**src/rtl/car_odometer_ctrl.sv**
```systemverilog
// Odometer sequencer: turns forward/backward drive levels into unit-distance ticks,
// enforces a dead-time gap on reversal and accumulates a wrapping mileage count.
module car_odometer_ctrl #(
  parameter int CLK_PER_UNIT = 100_000_000,
  parameter int REV_GAP      = 1000,
  parameter int MILE_W       = 16
) (
  input  logic              clk,
  input  logic              rst_n,
  input  logic              move_forward,
  input  logic              move_backward,
  input  logic              clear_req,
  output logic              clear_ack,
  output logic              unit_tick,
  output logic [MILE_W-1:0] mile,
  output logic              rollover,
  output logic [1:0]        dir
);

  localparam int PW = $clog2(CLK_PER_UNIT);
  localparam int GW = $clog2(REV_GAP + 1);
  localparam logic [PW-1:0] PRE_MAX = PW'(CLK_PER_UNIT - 1);
  localparam logic [GW-1:0] GAP_MAX = GW'(REV_GAP - 1);

  typedef enum logic [2:0] {S_IDLE, S_FWD, S_BWD, S_GAP, S_CLEAR} state_t;
  typedef enum logic [1:0] {LD_NONE, LD_FWD, LD_BWD} ldir_t;

  state_t            r_state, w_state_nxt;
  ldir_t             r_ldir, w_ldir_nxt, w_gap_dir;
  logic [PW-1:0]     r_pre, w_pre_nxt;
  logic [GW-1:0]     r_gap, w_gap_nxt;
  logic [MILE_W-1:0] r_mile, w_mile_nxt;
  logic              r_roll, w_roll_nxt;
  logic              r_tick, w_tick_nxt;
  logic              r_ack, w_ack_nxt;
  logic [1:0]        r_dir, w_dir_nxt;
  logic              w_fwd_v, w_bwd_v, w_count, w_enter_gap;

  // Both levels high is ambiguous drive and counts as no motion.
  assign w_fwd_v = move_forward & ~move_backward;
  assign w_bwd_v = move_backward & ~move_forward;

  always_comb begin
    w_state_nxt = r_state;
    w_ldir_nxt  = r_ldir;
    w_pre_nxt   = r_pre;
    w_gap_nxt   = r_gap;
    w_mile_nxt  = r_mile;
    w_roll_nxt  = r_roll;
    w_tick_nxt  = 1'b0;
    w_ack_nxt   = 1'b0;
    w_count     = 1'b0;
    w_enter_gap = 1'b0;
    w_gap_dir   = LD_NONE;
    if (clear_req) begin
      w_state_nxt = S_CLEAR;
      w_ldir_nxt  = LD_NONE;
      w_pre_nxt   = '0;
      w_gap_nxt   = '0;
      w_mile_nxt  = '0;
      w_roll_nxt  = 1'b0;
      w_ack_nxt   = 1'b1;
    end else begin
      unique case (r_state)
        S_IDLE: begin
          if (w_fwd_v) begin
            if (r_ldir != LD_BWD) w_state_nxt = S_FWD;
            else begin w_enter_gap = 1'b1; w_gap_dir = LD_FWD; end
          end else if (w_bwd_v) begin
            if (r_ldir != LD_FWD) w_state_nxt = S_BWD;
            else begin w_enter_gap = 1'b1; w_gap_dir = LD_BWD; end
          end
        end
        S_FWD: begin
          w_ldir_nxt = LD_FWD;
          if (w_fwd_v)      w_count = 1'b1;
          else if (w_bwd_v) begin w_enter_gap = 1'b1; w_gap_dir = LD_BWD; end
          else              w_state_nxt = S_IDLE;
        end
        S_BWD: begin
          w_ldir_nxt = LD_BWD;
          if (w_bwd_v)      w_count = 1'b1;
          else if (w_fwd_v) begin w_enter_gap = 1'b1; w_gap_dir = LD_FWD; end
          else              w_state_nxt = S_IDLE;
        end
        S_GAP: begin
          if (r_gap == GAP_MAX) begin
            if (w_fwd_v && r_ldir == LD_FWD)      w_state_nxt = S_FWD;
            else if (w_bwd_v && r_ldir == LD_BWD) w_state_nxt = S_BWD;
            else                                  w_state_nxt = S_IDLE;
          end else begin
            w_gap_nxt = r_gap + GW'(1);
          end
        end
        S_CLEAR: w_state_nxt = S_IDLE;
        default: w_state_nxt = S_IDLE;
      endcase
    end

    // Reversal always restarts the unit from zero in the new direction.
    if (w_enter_gap) begin
      w_state_nxt = S_GAP;
      w_ldir_nxt  = w_gap_dir;
      w_pre_nxt   = '0;
      w_gap_nxt   = '0;
    end

    if (w_count) begin
      if (r_pre == PRE_MAX) begin
        w_pre_nxt  = '0;
        w_mile_nxt = r_mile + MILE_W'(1);
        w_tick_nxt = 1'b1;
        if (&r_mile) w_roll_nxt = 1'b1;
      end else begin
        w_pre_nxt = r_pre + PW'(1);
      end
    end

    unique case (w_state_nxt)
      S_FWD:   w_dir_nxt = 2'b01;
      S_BWD:   w_dir_nxt = 2'b10;
      default: w_dir_nxt = 2'b00;
    endcase
  end

  always_ff @(posedge clk or negedge rst_n) begin
    if (!rst_n) begin
      r_state <= S_IDLE;
      r_ldir  <= LD_NONE;
      r_pre   <= '0;
      r_gap   <= '0;
      r_mile  <= '0;
      r_roll  <= 1'b0;
      r_tick  <= 1'b0;
      r_ack   <= 1'b0;
      r_dir   <= 2'b00;
    end else begin
      r_state <= w_state_nxt;
      r_ldir  <= w_ldir_nxt;
      r_pre   <= w_pre_nxt;
      r_gap   <= w_gap_nxt;
      r_mile  <= w_mile_nxt;
      r_roll  <= w_roll_nxt;
      r_tick  <= w_tick_nxt;
      r_ack   <= w_ack_nxt;
      r_dir   <= w_dir_nxt;
    end
  end

  assign clear_ack = r_ack;
  assign unit_tick = r_tick;
  assign mile      = r_mile;
  assign rollover  = r_roll;
  assign dir       = r_dir;

endmodule

```
**config.mk**
```make
export PLATFORM = asap7
export DESIGN_NAME = car_odometer_ctrl
export DESIGN_NICKNAME = d
export VERILOG_FILES = /design/src/rtl/car_odometer_ctrl.sv
export SDC_FILE = /design/constraint.sdc
export NUM_CORES = 1
export LEC_CHECK = 0
export ABC_CLOCK_PERIOD_IN_PS = 220
export BUFFER_PORTS_ARGS = -buffer_cell BUFx4_ASAP7_75t_R
export CELL_PAD_IN_SITES_DETAIL_PLACEMENT = 0
export CELL_PAD_IN_SITES_GLOBAL_PLACEMENT = 1
export CORE_UTILIZATION = 40
export CORNER = BC
export CTS_BUF_LIST = BUFx4_ASAP7_75t_R
export DETAILED_ROUTE_END_ITERATION = 12
export PLACE_DENSITY_LB_ADDON = 0.1
export SETUP_SLACK_MARGIN = 40.0
export SLEW_MARGIN = 0
export SYNTH_ARGS = -nofsm -noshare
export SYNTH_HDL_FRONTEND = slang
export SYNTH_SLANG_ARGS = --single-unit
export TNS_END_PERCENT = 100
```
**constraint.sdc**
```tcl
# times in ps, capacitances in fF
create_clock -name clk -period 220 [get_ports clk]
set_input_delay 44 -clock clk [delete_from_list [all_inputs] [get_ports clk]]
set_output_delay 44 -clock clk [all_outputs]
set_load 1 [all_outputs]
```
**asap7_excerpts/config.mk**
```make
# Excerpt of asap7/config.mk
# A value set with ?= is a default, which the design's own settings replace.
export DONT_USE_CELLS          = *x1p*_ASAP7* *xp*_ASAP7*
export DONT_USE_CELLS          += SDF* ICG*
export IO_PLACER_H             ?= M4
export IO_PLACER_V             ?= M5
export PLACE_DENSITY ?= 0.60
export MIN_ROUTING_LAYER       ?= M2
export MIN_CLK_ROUTING_LAYER   ?= M4
export MAX_ROUTING_LAYER       ?= M7
```
**asap7_excerpts/tech.lef**
```lef
# Excerpt of asap7/lef/asap7_tech_1x_201209.lef
LAYER M2
  TYPE ROUTING ;
  DIRECTION HORIZONTAL ;
  WIDTH 0.018 ;
  PITCH 0.045 0.036 ;
END M2
LAYER M3
  TYPE ROUTING ;
  DIRECTION VERTICAL ;
  PITCH 0.036 ;
  WIDTH 0.018 ;
END M3
LAYER M4
  TYPE ROUTING ;
  DIRECTION HORIZONTAL ;
  PITCH 0.048 ;
  WIDTH 0.024 ;
END M4
LAYER M5
  TYPE ROUTING ;
  DIRECTION VERTICAL ;
  PITCH 0.048 ;
  WIDTH 0.024 ;
END M5
LAYER M6
  TYPE ROUTING ;
  DIRECTION HORIZONTAL ;
  PITCH 0.064 ;
  WIDTH 0.032 ;
END M6
LAYER M7
  TYPE ROUTING ;
  DIRECTION VERTICAL ;
  PITCH 0.064 ;
  WIDTH 0.032 ;
  TYPE ROUTING ;
  DIRECTION VERTICAL ;
END M7
# Excerpt of asap7/lef/asap7sc7p5t_28_R_1x_220121a.lef
SITE asap7sc7p5t
  CLASS CORE ;
  SIZE 0.054 BY 0.270 ;
END asap7sc7p5t
```
**asap7_excerpts/setRC.tcl**
```tcl
# Excerpt of asap7/setRC.tcl
# kohm/um and fF/um, for estimates until the routed wires are extracted.
set_layer_rc -layer M2 -resistance 4.62311E-02 -capacitance 1.84542E-01
set_layer_rc -layer M3 -resistance 3.63251E-02 -capacitance 1.53955E-01
set_layer_rc -layer M4 -resistance 2.03083E-02 -capacitance 1.89434E-01
set_layer_rc -layer M5 -resistance 1.93005E-02 -capacitance 1.71593E-01
set_layer_rc -layer M6 -resistance 1.18619E-02 -capacitance 1.76146E-01
set_layer_rc -layer M7 -resistance 1.25311E-02 -capacitance 1.47030E-01
set_wire_rc -signal -resistance 3.23151E-02 -capacitance 1.73323E-01
set_wire_rc -clock -resistance 5.13971E-02 -capacitance 1.44549E-01
```
**asap7_excerpts/cells.lib**
```liberty
/* Parts of the Liberty data used for synthesis and timing (excerpt, values as in the source).
   Cells: for some kinds of gate, the type with the most instances after synthesis of the first run.
   It also covers part of the worst setup path after layout of the first run. Some of that path's
   arcs have their delay table, with only the index points near the path's slews and loads. Of an
   arc's conditions, only those that set its delay on the path are kept. All files have the units
   and conditions of the first. Everything else is left out. */
/* asap7/lib/NLDM/asap7sc7p5t_AO_RVT_FF_nldm_211120.lib.gz */
library (asap7sc7p5t_AO_RVT_FF_nldm_211120) {
  delay_model : table_lookup;
  capacitive_load_unit (1,ff);
  leakage_power_unit : "1pW";
  time_unit : "1ps";
  voltage_unit : "1V";
  nom_temperature : 0;
  nom_voltage : 0.77;
  operating_conditions (PVT_0P77V_0C) {
    process : 1;
    temperature : 0;
    voltage : 0.77;
  }
  lu_table_template (delay_template_7x7_x1) {
    variable_1 : input_net_transition;
    variable_2 : total_output_net_capacitance;
  }
  cell (AO21x1_ASAP7_75t_R) {
    area : 0.08748;
    leakage_power () {
      value : 82.0151;
    }
    pin (Y) {
      direction : output;
      function : "(A1 * A2) + (B)";
    }
    pin (A1) {
      direction : input;
      capacitance : 0.620008;
    }
    pin (A2) {
      direction : input;
      capacitance : 0.634173;
    }
    pin (B) {
      direction : input;
      capacitance : 0.634463;
    }
  }
  cell (AO221x1_ASAP7_75t_R) {
    area : 0.1458;
    pin (Y) {
      direction : output;
      function : "(A1 * A2) + (B1 * B2) + (C)";
      timing () {
        related_pin : "B1";
        timing_sense : positive_unate;
        timing_type : combinational;
        when : "(A1 * !A2 * B2 * !C)";
        cell_fall (delay_template_7x7_x1) {
          index_1 ("10, 20");
          index_2 ("0.72, 1.44");
          values ( \
            "20.1739, 22.728", \
            "22.983, 25.516" \
          );
        }
      }
    }
    pin (A1) {
      direction : input;
      capacitance : 0.524398;
    }
    pin (A2) {
      direction : input;
      capacitance : 0.490212;
    }
    pin (B1) {
      direction : input;
      capacitance : 0.570435;
    }
    pin (B2) {
      direction : input;
      capacitance : 0.537586;
    }
    pin (C) {
      direction : input;
      capacitance : 0.534412;
    }
  }
}
/* asap7/lib/NLDM/asap7sc7p5t_INVBUF_RVT_FF_nldm_220122.lib.gz */
library (asap7sc7p5t_INVBUF_RVT_FF_nldm_211120) {
  cell (INVx1_ASAP7_75t_R) {
    area : 0.04374;
    leakage_power () {
      value : 32.6162;
    }
    pin (Y) {
      direction : output;
      function : "!A";
    }
    pin (A) {
      direction : input;
      capacitance : 0.683716;
    }
  }
}
/* asap7/lib/NLDM/asap7sc7p5t_SIMPLE_RVT_FF_nldm_211120.lib.gz */
library (asap7sc7p5t_SIMPLE_RVT_FF_nldm_250407) {
  lu_table_template (delay_template_7x7) {
    variable_1 : input_net_transition;
    variable_2 : total_output_net_capacitance;
  }
  cell (AND2x4_ASAP7_75t_R) {
    area : 0.1458;
    pin (Y) {
      direction : output;
      function : "(A * B)";
      timing () {
        related_pin : "B";
        timing_sense : positive_unate;
        timing_type : combinational;
        cell_fall (delay_template_7x7) {
          index_1 ("10, 20");
          index_2 ("2.88, 5.76");
          values ( \
            "15.0591, 17.2763", \
            "18.1853, 20.4022" \
          );
        }
      }
    }
    pin (A) {
      direction : input;
      capacitance : 1.12829;
    }
    pin (B) {
      direction : input;
      capacitance : 1.0873;
    }
  }
  cell (OR3x2_ASAP7_75t_R) {
    area : 0.10206;
    pin (Y) {
      direction : output;
      function : "(A) + (B) + (C)";
      timing () {
        related_pin : "C";
        timing_sense : positive_unate;
        timing_type : combinational;
        cell_fall (delay_template_7x7) {
          index_1 ("20, 40");
          index_2 ("2.88, 5.76");
          values ( \
            "29.9376, 34.6591", \
            "32.9546, 37.7433" \
          );
        }
      }
    }
    pin (A) {
      direction : input;
      capacitance : 0.654571;
    }
    pin (B) {
      direction : input;
      capacitance : 0.613134;
    }
    pin (C) {
      direction : input;
      capacitance : 0.643408;
    }
  }
  cell (OR4x1_ASAP7_75t_R) {
    area : 0.10206;
    pin (Y) {
      direction : output;
      function : "(A) + (B) + (C) + (D)";
      timing () {
        related_pin : "A";
        timing_sense : positive_unate;
        timing_type : combinational;
        cell_fall (delay_template_7x7) {
          index_1 ("10, 20");
          index_2 ("1.44, 2.88");
          values ( \
            "25.6279, 30.3266", \
            "28.3186, 33.0125" \
          );
        }
      }
    }
    pin (A) {
      direction : input;
      capacitance : 0.65693;
    }
    pin (B) {
      direction : input;
      capacitance : 0.613645;
    }
    pin (C) {
      direction : input;
      capacitance : 0.612334;
    }
    pin (D) {
      direction : input;
      capacitance : 0.630443;
    }
  }
  cell (OR4x2_ASAP7_75t_R) {
    area : 0.11664;
    pin (Y) {
      direction : output;
      function : "(A) + (B) + (C) + (D)";
      timing () {
        related_pin : "D";
        timing_sense : positive_unate;
        timing_type : combinational;
        cell_fall (delay_template_7x7) {
          index_1 ("20, 40");
          index_2 ("2.88, 5.76");
          values ( \
            "37.1541, 42.398", \
            "39.7872, 45.0362" \
          );
        }
      }
    }
    pin (A) {
      direction : input;
      capacitance : 0.656953;
    }
    pin (B) {
      direction : input;
      capacitance : 0.61397;
    }
    pin (C) {
      direction : input;
      capacitance : 0.611683;
    }
    pin (D) {
      direction : input;
      capacitance : 0.629715;
    }
  }
  cell (OR5x1_ASAP7_75t_R) {
    area : 0.11664;
    pin (Y) {
      direction : output;
      function : "(A) + (B) + (C) + (D) + (E)";
      timing () {
        related_pin : "B";
        timing_sense : positive_unate;
        timing_type : combinational;
        cell_fall (delay_template_7x7) {
          index_1 ("5, 10, 20");
          index_2 ("1.44, 2.88, 5.76");
          values ( \
            "30.7983, 35.9428, 44.4365", \
            "31.7457, 36.8997, 45.3924", \
            "33.8186, 38.9584, 47.469" \
          );
        }
      }
    }
    pin (A) {
      direction : input;
      capacitance : 0.56734;
    }
    pin (B) {
      direction : input;
      capacitance : 0.522478;
    }
    pin (C) {
      direction : input;
      capacitance : 0.520474;
    }
    pin (D) {
      direction : input;
      capacitance : 0.52088;
    }
    pin (E) {
      direction : input;
      capacitance : 0.561649;
    }
  }
}
/* asap7/lib/NLDM/asap7sc7p5t_SEQ_RVT_FF_nldm_220123.lib */
library (asap7sc7p5t_SEQ_RVT_FF_nldm_220123) {
  lu_table_template (delay_template_7x7) {
    variable_1 : input_net_transition;
    variable_2 : total_output_net_capacitance;
  }
  cell (DFFASRHQNx1_ASAP7_75t_R) {
    area : 0.37908;
    leakage_power () {
      value : 190.671;
    }
    pin (QN) {
      direction : output;
      function : "IQN";
      timing () {
        related_pin : "CLK";
        timing_sense : non_unate;
        timing_type : rising_edge;
        cell_fall (delay_template_7x7) {
          index_1 ("10, 20, 40");
          index_2 ("0.72, 1.44, 2.88");
          values ( \
            "38.0546, 41.9779, 48.2945", \
            "40.8568, 44.7739, 51.0991", \
            "45.0069, 48.9207, 55.2367" \
          );
        }
      }
    }
    pin (CLK) {
      direction : input;
      capacitance : 0.503152;
    }
    pin (D) {
      direction : input;
      capacitance : 0.623429;
    }
    pin (RESETN) {
      direction : input;
      capacitance : 0.802909;
    }
    pin (SETN) {
      direction : input;
      capacitance : 1.16446;
    }
    ff (IQN,IQNN) {
      clear : "!SETN";
      clocked_on : "CLK";
      next_state : "!D";
      preset : "!RESETN";
    }
  }
}
```
# After elaboration in Yosys (flattened, before gate mapping)
# Index checks and enable logic that the tools add are counted.
[op_classes]
n_bitwise = 4
mux = 58
reduce_logical = 8
eq_ne = 12
add_sub_neg = 3
[ops]
columns = ["operator", "n"]
rows = [
  ["27-bit two-way mux", 4],
  ["16-bit two-way mux", 3],
  ["10-bit two-way mux", 4],
  ["3-bit two-way mux", 11],
  ["27-bit by 1-bit adder with 27-bit output (second input constant)", 1],
  ["27-bit equality test (second input constant)", 1],
  ["1-bit two-way mux", 20],
  ["2-bit two-way mux", 10],
  ["16-bit by 1-bit adder with 16-bit output (second input constant)", 1],
  ["16-bit AND reduction", 1],
  ["3-bit case mux with 4 select lines", 1],
  ["10-bit by 1-bit adder with 10-bit output (second input constant)", 1],
  ["10-bit equality test (second input constant)", 1],
  ["3-bit by 2-bit equality test with 1-bit output (second input constant)", 3],
  ["2-bit case mux with 2 select lines", 2],
  ["3-bit by 1-bit equality test with 1-bit output (second input constant)", 2],
  ["2-bit case mux with 3 select lines", 1],
  ["3-bit nonzero test", 2],
  ["4-bit nonzero test", 1],
  ["3-bit zero test", 1],
  ["3-bit inequality test (second input constant)", 1],
  ["1-bit case mux with 3 select lines", 1],
  ["1-bit AND", 2],
  ["2-bit by 1-bit equality test with 1-bit output (second input constant)", 1],
  ["7 further kinds", 9],
]
[word_totals]
elab_cells = 94
ff_bits = 63

# Longest topological paths before layout
# Gate-level depths: netlist of the first run.
[depth]
word_depth = 11
depth_mapped = 8
mapped_depth_nobuf = 6

# Worst setup path before layout of the first run
# No wires, ideal clock.
[synth_timing]
path_kind = "reg2reg"
start = "register r_pre[0]"
end = "register r_pre[26]"
arrival_time_ps = 239.7
t_required_ps = 215.2
synth_period_minus_slack_ps = 244.5
setup_time_ps = 4.8
setup_slack_ps = -24.5
n_path_buf = 2
path_stages_with_launch = 9
cell_sequence = "DFFASRHQNx1 -> BUFx6f -> OR4x1 -> BUFx6f -> OR3x2 -> OR4x1 -> OR5x1 -> AO221x1 -> AND2x4"
[synth_between]
elab_chain_len = 3
word_cells_on_any_way = 4
[synth_rtl]
columns = ["item", "line", "rtl"]
rows = [
  ["from (decl)", "30", "logic [PW-1:0] r_pre, w_pre_nxt;"],
  ["from (signal assigned)", "140", "r_pre <= w_pre_nxt;"],
  ["27-bit by 1-bit adder with 27-bit output / 27-bit equality test (equally long branches)", "115, 109", ""],
  ["27-bit two-way mux *", "109", "if (r_pre == PRE_MAX) begin"],
  ["27-bit two-way mux *", "108", "if (w_count) begin"],
]
# Mark *: on every way between the ends. The rest lies on a longest branch, timed or not.
# A chain may end at the register's enable or synchronous reset.

# Final worst setup path of the first run
[layout_timing]
start = "register r_pre[1]"
end = "register r_pre[26]"
# The elaborated chain is that of the path after synthesis.

# The excerpt's cells in the synthesized netlist of the first run
[synth_cells_by_type]
columns = ["cell", "n", "total_area_um2"]
rows = [
  ["DFFASRHQNx1", 62, 23.503],
  ["INVx1", 48, 2.100],
  ["AO21x1", 37, 3.237],
  ["OR4x1", 16, 1.633],
  ["OR5x1", 10, 1.166],
  ["OR4x2", 3, 0.350],
  ["AO221x1", 2, 0.292],
  ["AND2x4", 1, 0.146],
  ["OR3x2", 1, 0.102],
  ["types not in the excerpt (26)", 207, 21.054],
  ["all cells", 387, 53.582],
]

# Worst setup path after layout of the first run, arc by arc
# With extracted wires. A load is pins plus wire; the timer also models wire resistance, so a delay can differ from the table's value at that load.
[layout_path_start]
path_kind = "reg2reg"
launch_clk_at_ps = 45.7
[layout_arcs]
columns = ["cell", "pins", "edges", "wire_delay_in_ps", "input_transition_ps", "load_fF", "cell_delay_ps", "t_out_ps"]
rows = [
  ["DFFASRHQNx1", "CLK to QN", "rise to fall", 0.0, 14.9, 1.68, 44.4, 90.0],
  ["OR4x2", "D to Y", "fall to fall", 0.2, 20.7, 4.99, 40.7, 130.8],
  ["OR3x2", "C to Y", "fall to fall", 0.9, 22.9, 3.70, 31.6, 163.4],
  ["OR4x1", "A to Y", "fall to fall", 0.3, 16.4, 2.58, 30.8, 194.5],
  ["OR5x1", "B to Y", "fall to fall", 0.5, 20.0, 1.90, 35.4, 230.4],
  ["AO221x1", "B1 to Y", "fall to fall", 0.2, 18.1, 1.19, 24.1, 254.6],
  ["AND2x4", "B to Y", "fall to fall", 0.1, 11.3, 0.68, 13.8, 268.4],
]
[layout_path_end]
arrival_time_ps = 268.5
t_required_ps = 263.0
setup_slack_ps = -5.5

==> results of run 1 <==
## registers in the layout, indices dropped and copies added (netlist names)
name       count
dir            2
mile          16
r_gap         10
r_ldir         2
r_pre         27
r_state        3
rollover       1
unit_tick      1
## synthesized netlist by cell type, drive strengths merged (3+ instances only)
master     count  area share
AOI21          3      0.0065
OR3           31       0.054
AND4           5      0.0095
OR2           15       0.024
NOR2          23       0.038
OAI21         20       0.044
OA211         10       0.022
OA21          21       0.040
AO21          37       0.060
XNOR2          5       0.015
OR4           19       0.037
OR5           10       0.022
NOR3           4       0.012
DFFASRHQN     62        0.44
NAND2         10       0.016
AND3          17       0.028
BUF           16       0.025
AO22           3      0.0073
INV           48       0.039
AND2          13       0.022
XOR2           4       0.012
## area by class of cell
cell class / instances / area, sq um
fillers: 727 / 55.0
multi-input cells: 261 / 27.6
flip-flops and latches: 62 / 23.5
repair buffers: 154 / 15.4
tie cells: 62 / 2.71
well taps: 84 / 2.45
inverters: 48 / 2.33
clock buffers: 11 / 1.12
clock inverters: 5 / 0.321
## what timing repair did
item	4_1_cts	5_1_grt
setup buffers	34	17
gates cloned	3	1
resized for setup	42	21
endpoints found under the setup margin	67	71
pin swaps	44	31
## power by group through the flow
stage / registers, mW / logic, mW / clock network, mW
after floorplan: 0.271 / 0.0658 / 0
after global placement: 0.267 / 0.105 / 0
after detailed placement: 0.267 / 0.106 / 0
after CTS: 0.260 / 0.121 / 0.290
after global routing: 0.260 / 0.134 / 0.304
final: 0.260 / 0.128 / 0.285
## layer usage
layer / up-vias / global-route usage
M1: 1723 / -
M2: 2483 / 0.190
M3: 153 / 0.170
M4: 27 / 0.0207
M5: 0 / 0.0260
M6: 0 / 0
M7: - / 0
## cell families after synthesis
family,count (synthesis)
AOI/OAI and AO/OA,102
xor gates and xnor gates,9
buffers and inverters,64
DFF,62
other,1
and+or+nand+nor,149
## path summary, 6_finish.rpt
path                                      startpoint               endpoint  slack, ps  depth (start not counted)
worst max-delay path            r_pre[1]$_DFFE_PN0P_  r_pre[26]$_DFFE_PN0P_         -6                          6
worst min-delay path                           rst_n  r_pre[17]$_DFFE_PN0P_         14                          1
worst max register to register  r_pre[1]$_DFFE_PN0P_  r_pre[26]$_DFFE_PN0P_         -6                          6
worst min register to register    rollover$_DFF_PN0_     rollover$_DFF_PN0_         38                          1
max in group asynchronous                      rst_n   r_gap[3]$_DFFE_PN0P_        171                          1
min in group clk                           clear_req   r_state[2]$_DFF_PN0_         19                          2
## cell usage in the layout, fill, tap and decap left out, types with 2 or more instances in the layout
master       Yosys  final
AND2x4           1      7
OA211x2         10     10
AND4x1           5      5
OR3x2            1      4
NAND2x2          0      6
OA21x2          21     21
AND3x1          17     17
XOR2x2           4      4
AOI21x1          3      3
INVx2            0      9
AO221x1          2      2
BUFx4f           1      8
OR3x1           26     23
OR5x1           10     10
NOR2x1          23     22
AO22x1           3      3
BUFx6f           2     19
OR4x2            3      5
OR2x2           15     15
NAND2x1         10      4
INVx4            0      4
AND5x1           2      2
OR4x1           16     14
BUFx4            0     27
OR3x4            4      4
DFFASRHQNx1     62     62
XNOR2x2          5      5
AO21x1          37     37
AND2x2          12      7
OAI21x1         20     20
BUFx3            0    108
INVx1           48     39
AO32x1           2      2
TIEHIx1          1     62
NOR3x1           4      3
BUFx12f          0      2
## metrics by stage
stage	setup TNS, ps	util
2_1_floorplan	-139	-
3_3_place_gp	-78.6	0.513
3_5_place_dp	-112	0.513
4_1_cts	-15.0	0.561
5_1_grt	-87.8	0.578
6_report	-12.6	0.578
==> metrics.md, run 1 <==
| Metric | Value |
|---|---|
| Final setup fails | 7 |
| PD cells | 8910 nW/um^2 |
| Main combinational cell family by area after synthesis | simple AND/OR/NAND/NOR gates |
| Synth Area per Inst | 0.138 sq um |
| Dpl ws | -10.5 ps |
| # IOs | 26 |
| Max-slew violation count | 0 |
| Mapped Area | 53.6 sq um |
| CTS tree | done |
| P_int | 0.442 mW |
| Synth Instances | 387 |
| Worst-margin pin slew | 123 ps |
| Setup WS post-layout | -5.50 ps |
| Worst setup EP type | register |
| Dpl cells | 616 |
| Asr flop ratio synth | 1.00 |
| All-Layer GR Usage | 0.0832 |
| Critical Path Max Stage Delay | 44 ps |
| Port buffer count | 25 |
| Clock power frac | 0.424 |
| Root buf cell | BUFx4 |
| Iter 0 DRT Violations | 89 |
| FF+latch count, synth | 62 |
| Final clock skew | 2.98 ps |
| Min-delay worst type | input pin to async pin |
| Placed cell area | 67.0 sq um |
| Worst-path clk slew | 16 ps |
| Largest net degree at the start of global routing | 63 |
| Comb pwr share | 0.190 |
| Seq pwr share | 0.386 |
| Placer Congestion | 0.549 |
| Max-cap viol count | 0 |
| Gr ovfl total | 0 |
| Cell area after layout | 75.5 sq um |
| Pleak | 50.5 nW |
| M2 Routed Length | 478 microns |
| Die X | 13.6 microns |
| WS Path Type | register to register |
| Final period util | 1.03 |
| Wire per inst | 1.73 microns |
| Crit-path max FO | 6 |
| Tot Pwr | 0.672 mW |
| Sw Pwr | 0.230 mW |
| Initial Util | 0.411 |
| RSZ-0062 raised after global routing | yes |
| DR WL M3 | 613 microns |
| Routed Antenna Nets | 0 |
| Register area share after synthesis | 0.439 |
| Die height | 13.6 microns |
| Post-synthesis simple-gate area fraction | 0.267 |
| WP buf/inv | 0 |
| FP Rows | 42 |
| Top FF cell, synth | DFFASRHQNx1 |
| CTS Buffer Depth | 2 |
| Finished Layout Cells | 687 |
| Core Area | 130 sq um |
| Relative slew slack | 0.617 |
| Worst-Skew Late Latency | 47 ps |
| Worst path arrival time | 268 ps |
| TritonCTS buffer count | 9 |
| WL M4 | 69 microns |
| Xor/xnor share of the synthesized area | 0.0269 |
| Highest Clock Rate | 4430 MHz |
| YS warnings | 1 |
| Total number of vias | 4386 |
| Final #Nets | 603 |
| Area growth, synth to finish | 40.8% |
| DR DRC count | 0 |
| WHS | 14.2 ps |
| Sw frac | 0.343 |
| Distinct cells, synth | 35 |
| Die ar. | 184 sq um |
| Hold Vio Cnt, Final | 0 |
| Fraction of layout cells with a size suffix above 1 | 0.448 |
| Cell family with most CP delay | simple AND/OR/NAND/NOR gates |
| # diodes | 0 |
| Vias/cell | 6.38 |
| Status | complete, but fails checks |
| Top Metal Used | M5 |
| Crit-path slowest cell | DFFASRHQNx1 |
| Global-route wire length before repair | 1920 microns |
| Adder-cell share of the synthesized area | 0 |
| Hold-fix buffers, CTS | 0 |
| Worst vdd ir | 3.45 mV |
| Sink Count | 62 |
| Post-DP HPWL | 824 microns |
| TritonRoute pass-1 iters | 3 |
| Post-synthesis compound-gate area fraction | 0.202 |
| H-tree levels | 3 |
| CP Data Required Time | 263 ps |
| Crit path time final | 226 ps |
| Vias in the first global route | 4081 |
| WL final | 1190 microns |
| Failing checks | setup timing |
| Startpoint types | register |
| CP cell instances | OR4x2 > OR3x2 > OR4x1 > OR5x1 > AO221x1 > AND2x4 |
No activity file was read; power rests on OpenSTA's default activity.
==> run 2, diff against run 1 <==
PLACE_DENSITY = 0.73   (was unset)
PLACE_DENSITY_LB_ADDON = unset   (was 0.1)
SLEW_MARGIN = 20   (was 0)
==> run 2 against run 1 <==
Against the previous run: the run still ends with setup timing unresolved; die area is the same; power decreased by 1.2%; maximum frequency shrank 0.70%; cell count fell by 0.87%; count of clock-buffer cells in the layout is 2 lower; first-iteration DRC count up 18%; sequential power is essentially flat; utilization down 0.83 points; cell area fell by 1.4%; non-clock buffer count down 6; wire length is 0.92% lower; clock power decreased by 2%; critical endpoint is now mile[5]$_DFF_PN0_; highest routed layer unchanged.
==> metrics.md, run 2 (synthesis results as in run 1) <==
| Metric | Value |
|---|---|
| Status | complete, but fails checks |
| Failing checks | setup timing |
| Levels on crit path | 7 |
| WS Path Type | register to register |
| Dpl ws | -17.4 ps |
| WL final | 1180 microns |
| Top reg by flops | r_pre |
| # diodes | 0 |
| Max reg flops | 27 |
| Largest net degree at the start of global routing | 63 |
| Worst-margin pin slew | 125 ps |
| Routed Antenna Nets | 0 |
| Placer Congestion | 0.572 |
| Crit path time final | 227 ps |
| Wire per inst | 1.73 microns |
| CP cell instances | OR2x2 > OR3x1 > OR4x1 > OR4x2 > BUFx3 > NOR2x1 > AO21x1 |
| DR WL M3 | 623 microns |
| Die height | 13.6 microns |
| Hold-fix buffers, CTS | 0 |
| Area growth, synth to finish | 38.8% |
| Pleak | 49.1 nW |
| R2R cell count | 7 |
| Sw Pwr | 0.239 mW |
| Cell area after layout | 74.4 sq um |
| Die X | 13.6 microns |
| CP Data Required Time | 253 ps |
| Sink Count | 62 |
| All-Layer GR Usage | 0.0830 |
| Post-DP HPWL | 803 microns |
| Cell family with most CP delay | simple AND/OR/NAND/NOR gates |
| Initial Util | 0.411 |
| Comb pwr share | 0.187 |
| Min-delay worst type | input pin to async pin |
| TritonCTS buffer count | 9 |
| Most common cell after layout, fill and taps aside | BUFx3 |
| Worst vdd ir | 3.70 mV |
| Final #Nets | 597 |
| Max-cap viol count | 0 |
| TritonRoute pass-1 iters | 3 |
| FP Rows | 42 |
| Worst-path clk slew | 17 ps |
| Highest Clock Rate | 4400 MHz |
| Setup WS post-layout | -7.09 ps |
| Final setup fails | 15 |
| # IOs | 26 |
| Final period util | 1.03 |
| Seq pwr share | 0.391 |
| Placed cell area | 66.6 sq um |
| PD cells | 8940 nW/um^2 |
| Worst setup EP type | register |
| P_int | 0.425 mW |
| Die ar. | 184 sq um |
| DR DRC count | 0 |
| Fraction of layout cells with a size suffix above 1 | 0.439 |
| Commonest cells after routing, fill and taps aside | BUFx3, DFFASRHQNx1, TIEHIx1 |
| Port buffer count | 25 |
| Core Area | 130 sq um |
| Gr ovfl total | 0 |
| Worst path arrival time | 260 ps |
| Root buf cell | BUFx4 |
| WP buf/inv | 1 |
| Crit-path max FO | 8 |
| Worst-Skew Late Latency | 47 ps |
| Sw frac | 0.360 |
| RSZ-0062 raised after global routing | yes |
| Fillers | 694 |
| Global-route wire length before repair | 1940 microns |
| CTS Buffer Depth | 2 |
| WL M4 | 85 microns |
| FF-to-FF Start | r_pre[21]$_DFFE_PN0P_ |
| Reg2reg end | mile[5]$_DFF_PN0_ |
| Hold Vio Cnt, Final | 0 |
| Vias/cell | 6.54 |
| Crit path from | r_pre[21]$_DFFE_PN0P_ |
| Final clock skew | 2.68 ps |
| Total number of vias | 4453 |
| CTS tree | done |
| M2 Routed Length | 435 microns |
| Worst R2R Setup Slack | -7 ps |
| Vias in the first global route | 4234 |
| Critical Path Max Stage Delay | 50 ps |
| H-tree levels | 3 |
| Startpoint types | register |
| Max-slew violation count | 0 |
| Crit-path slowest cell | DFFASRHQNx1 |
| Relative slew slack | 0.611 |
| Iter 0 DRT Violations | 105 |
| Clock power frac | 0.422 |
| Final core occ | 0.570 |
[run 2: changes by cell type in the layout (fill, tap and decap cells not counted), moves of 2 or more]
cell and delta:
INVx4 -3, BUFx3 -3, NAND2x1 +3, BUFx4f -2
INVx2 +2, NAND2x2 -3, INVx3 +2, BUFx6f -4
[run 2: cell type report]
type / instances / area (sq um) / share of cell area
Inverter: 48 / 2.26 / 0.0304
Sequential cell: 62 / 23.5 / 0.316
Tie cell: 62 / 2.71 / 0.0365
Clock inverter: 7 / 0.496 / 0.00667
Multi-Input combinational cell: 261 / 27.5 / 0.369
Timing Repair Buffer: 148 / 14.6 / 0.196
Tap cell: 84 / 2.45 / 0.0329
Clock buffer: 9 / 0.919 / 0.0124
[run 2: per-stage QoR]
stage	hold slack, ps	TNS (ps)	power [mW]	cells
after floorplan	27.1	-139	0.337	448
after global placement	37.9	-218	0.371	613
after detailed placement	38.6	-285	0.372	613
after CTS	18.1	-18.8	0.667	673
after global routing	16.7	-120	0.690	681
final	18.6	-55.6	0.665	681
[run 2: worst max path at each step]
| stage | end | slack, ps |
|---|---|---|
| floorplan | r_pre[26]$_DFFE_PN0P_ | -15 |
| global placement | mile[7]$_DFF_PN0_ | -14 |
| detailed placement | mile[7]$_DFF_PN0_ | -17 |
| CTS | r_pre[26]$_DFFE_PN0P_ | -5 |
| global route | mile[8]$_DFF_PN0_ | -10 |
| finish | mile[5]$_DFF_PN0_ | -7 |
[run 2: power groups by stage]
stage	logic [mW]	registers [mW]	clock network, mW
after floorplan	0.0658	0.271	0
after global placement	0.104	0.267	0
after detailed placement	0.105	0.267	0
after CTS	0.122	0.260	0.285
after global routing	0.131	0.260	0.299
final	0.125	0.260	0.280
[run 2: layer usage]
layer,GRT usage,vias to the layer above,share of wire
M7,0,-,0
M6,0,0,0
M5,0.0282,0,0.029
M4,0.0182,35,0.072
M3,0.179,206,0.53
M2,0.179,2500,0.37
M1,-,1712,-
[run 2: repair_timing]
action,in CTS,in global routing
resized for setup,41,9
pin swaps,76,24
gates cloned,3,0
endpoints found under the setup margin,67,69
setup buffers,41,8
==> run 3, diff against run 2 <==
BUFFER_PORTS_ARGS = -buffer_cell BUFx2_ASAP7_75t_R   (was -buffer_cell BUFx4_ASAP7_75t_R)
==> run 3 against run 2 <==
Against the previous run: the flow still finishes with violations (setup timing); maximum frequency rose by 2.6%; sequential share of layout area barely moved; cell area barely moved; via count fell by 1.2%; wire length fell by 1.1%; count of clock-buffer cells in the layout rose by 1; combinational power barely moved; die area did not move; flip-flop and latch count did not move; non-clock buffer count rose by 2; critical path type unchanged; highest routed layer unchanged; sequential power barely moved; power rose by 1.9%.
==> metrics.md, run 3 (synthesis results as in run 1) <==
| Metric | Value |
|---|---|
| Top reg by flops | r_pre |
| Tot Pwr | 0.677 mW |
| TritonCTS buffer count | 9 |
| Total number of vias | 4399 |
| Largest net degree at the start of global routing | 32 |
| Setup WS post-layout | -1.44 ps |
| Die height | 13.6 microns |
| Worst-path clk slew | 17 ps |
| Vias/cell | 6.44 |
| Max-cap viol count | 0 |
| Area growth, synth to finish | 38.8% |
| H-tree levels | 3 |
| Placer Congestion | 0.542 |
| Port buffer count | 25 |
| CP Data Required Time | 263 ps |
| Final clock skew | 3.23 ps |
| All-Layer GR Usage | 0.0813 |
| Worst setup EP type | register |
| Relative slew slack | 0.734 |
| Root buf cell | BUFx4 |
| Final period util | 1.01 |
| Final #Nets | 599 |
| Failing checks | setup timing |
| Global-route wire length before repair | 1900 microns |
| Critical Path Max Stage Delay | 45 ps |
| TNS Setup | -7.09 ps |
| Startpoint types | register |
| Die ar. | 184 sq um |
| Max reg flops | 27 |
| Core Area | 130 sq um |
| Status | complete, but fails checks |
| Most common cell after layout, fill and taps aside | BUFx3 |
| Wire per inst | 1.71 microns |
| Vias in the first global route | 4136 |
| Iter 0 DRT Violations | 96 |
| WL final | 1170 microns |
| WS Path Type | register to register |
| Max-slew violation count | 0 |
| Min-delay worst type | input pin to async pin |
| Pleak | 48.6 nW |
| Fillers | 681 |
| Crit path time final | 221 ps |
| Post-DP HPWL | 839 microns |
| RSZ-0062 raised after global routing | yes |
| Initial Util | 0.411 |
| Routed Antenna Nets | 0 |
| Gr ovfl total | 0 |
| CTS Buffer Depth | 2 |
| Crit-path slowest cell | DFFASRHQNx1 |
| # IOs | 26 |
| Die X | 13.6 microns |
| FP Rows | 42 |
| CTS tree | done |
| Worst vdd ir | 3.45 mV |
| DR DRC count | 0 |
| PD cells | 9110 nW/um^2 |
| Worst path arrival time | 265 ps |
| Crit-path max FO | 5 |
| Worst-Skew Late Latency | 47 ps |
| CP cell instances | OR4x2 > OR3x2 > OR4x1 > OR5x1 > AO221x1 > AND2x4 |
| Final setup fails | 8 |
| Fraction of layout cells with a size suffix above 1 | 0.441 |
| Highest Clock Rate | 4520 MHz |
| Commonest cells after routing, fill and taps aside | BUFx3, DFFASRHQNx1, TIEHIx1 |
| Worst-margin pin slew | 85.1 ps |
| TritonRoute pass-1 iters | 4 |
| Sink Count | 62 |
| # diodes | 0 |
| Hold Vio Cnt, Final | 0 |
-- run 3: cell types whose count changed in the layout (fill, tap and decap cells not counted), sizes merged --
cell | before | now
BUF | 157 | 160
INV | 55 | 54
-- run 3: worst max-delay path: cells and delay by family, from the launching register on --
kind | cells | cell delay [ps]
AOI/OAI and AO/OA | 1 | 25
and+or+nand+nor | 5 | 147
DFF | 1 | 45
-- run 3: routing by layer --
metal,global-route usage,vias to the layer above,wire [microns]
M7,0,-,0
M6,0,0,0
M5,0.0255,0,26
M4,0.0200,27,74
M3,0.169,182,613
M2,0.182,2475,452
M1,-,1715,-
-- run 3: report_power, final --
| group | switching, mW | internal (mW) | leakage (nW) |
|---|---|---|---|
| clock | 0.169 | 0.122 | 1.07 |
| combinational | 0.0647 | 0.0626 | 41.3 |
| sequential | 0.00683 | 0.252 | 6.23 |
| total | 0.240 | 0.437 | 48.6 |
-- run 3: final timing paths --
check                                         to  slack [ps]  depth (start not counted)                 start
setup / recovery           r_pre[26]$_DFFE_PN0P_          -1                          6  r_pre[3]$_DFFE_PN0P_
hold / removal             r_pre[25]$_DFFE_PN0P_          13                          2                 rst_n
setup reg to reg           r_pre[26]$_DFFE_PN0P_          -1                          6  r_pre[3]$_DFFE_PN0P_
hold reg to reg               rollover$_DFF_PN0_          39                          1    rollover$_DFF_PN0_
max in group asynchronous   r_gap[2]$_DFFE_PN0P_         182                          2                 rst_n
min in group clk            r_state[2]$_DFF_PN0_          16                          2             clear_req
-- run 3: cell type report --
class / count / area [sq um] / share of cell area
Clock inverter: 6 / 0.452 / 0.00608
Tap cell: 84 / 2.45 / 0.0329
Tie cell: 62 / 2.71 / 0.0365
Multi-Input combinational cell: 261 / 27.6 / 0.372
Inverter: 48 / 2.27 / 0.0306
Sequential cell: 62 / 23.5 / 0.316
Clock buffer: 10 / 1.02 / 0.0137
Timing Repair Buffer: 150 / 14.3 / 0.192
-- run 3: what timing repair did --
item | in CTS | in global routing
gates resized for setup | 36 | 16
endpoints found under the setup margin | 65 | 68
gates cloned | 1 | 0
pin swaps | 74 | 30
hold buffers | 0 | 0
setup buffers | 28 | 15
-- run 3: through the flow --
stage / instances / instance area (sq um) / util / hold slack [ps] / setup WS, ps
2_1_floorplan: 448 / 56.9 / - / 27.1 / -14.6
3_3_place_gp: 623 / 66.8 / 0.512 / 38.0 / -12.8
3_5_place_dp: 623 / 66.8 / 0.512 / 38.6 / -15.8
4_1_cts: 668 / 72.4 / 0.555 / 14.3 / -2.55
5_1_grt: 683 / 74.4 / 0.570 / 12.0 / -6.14
6_report: 683 / 74.4 / 0.570 / 12.6 / -1.44
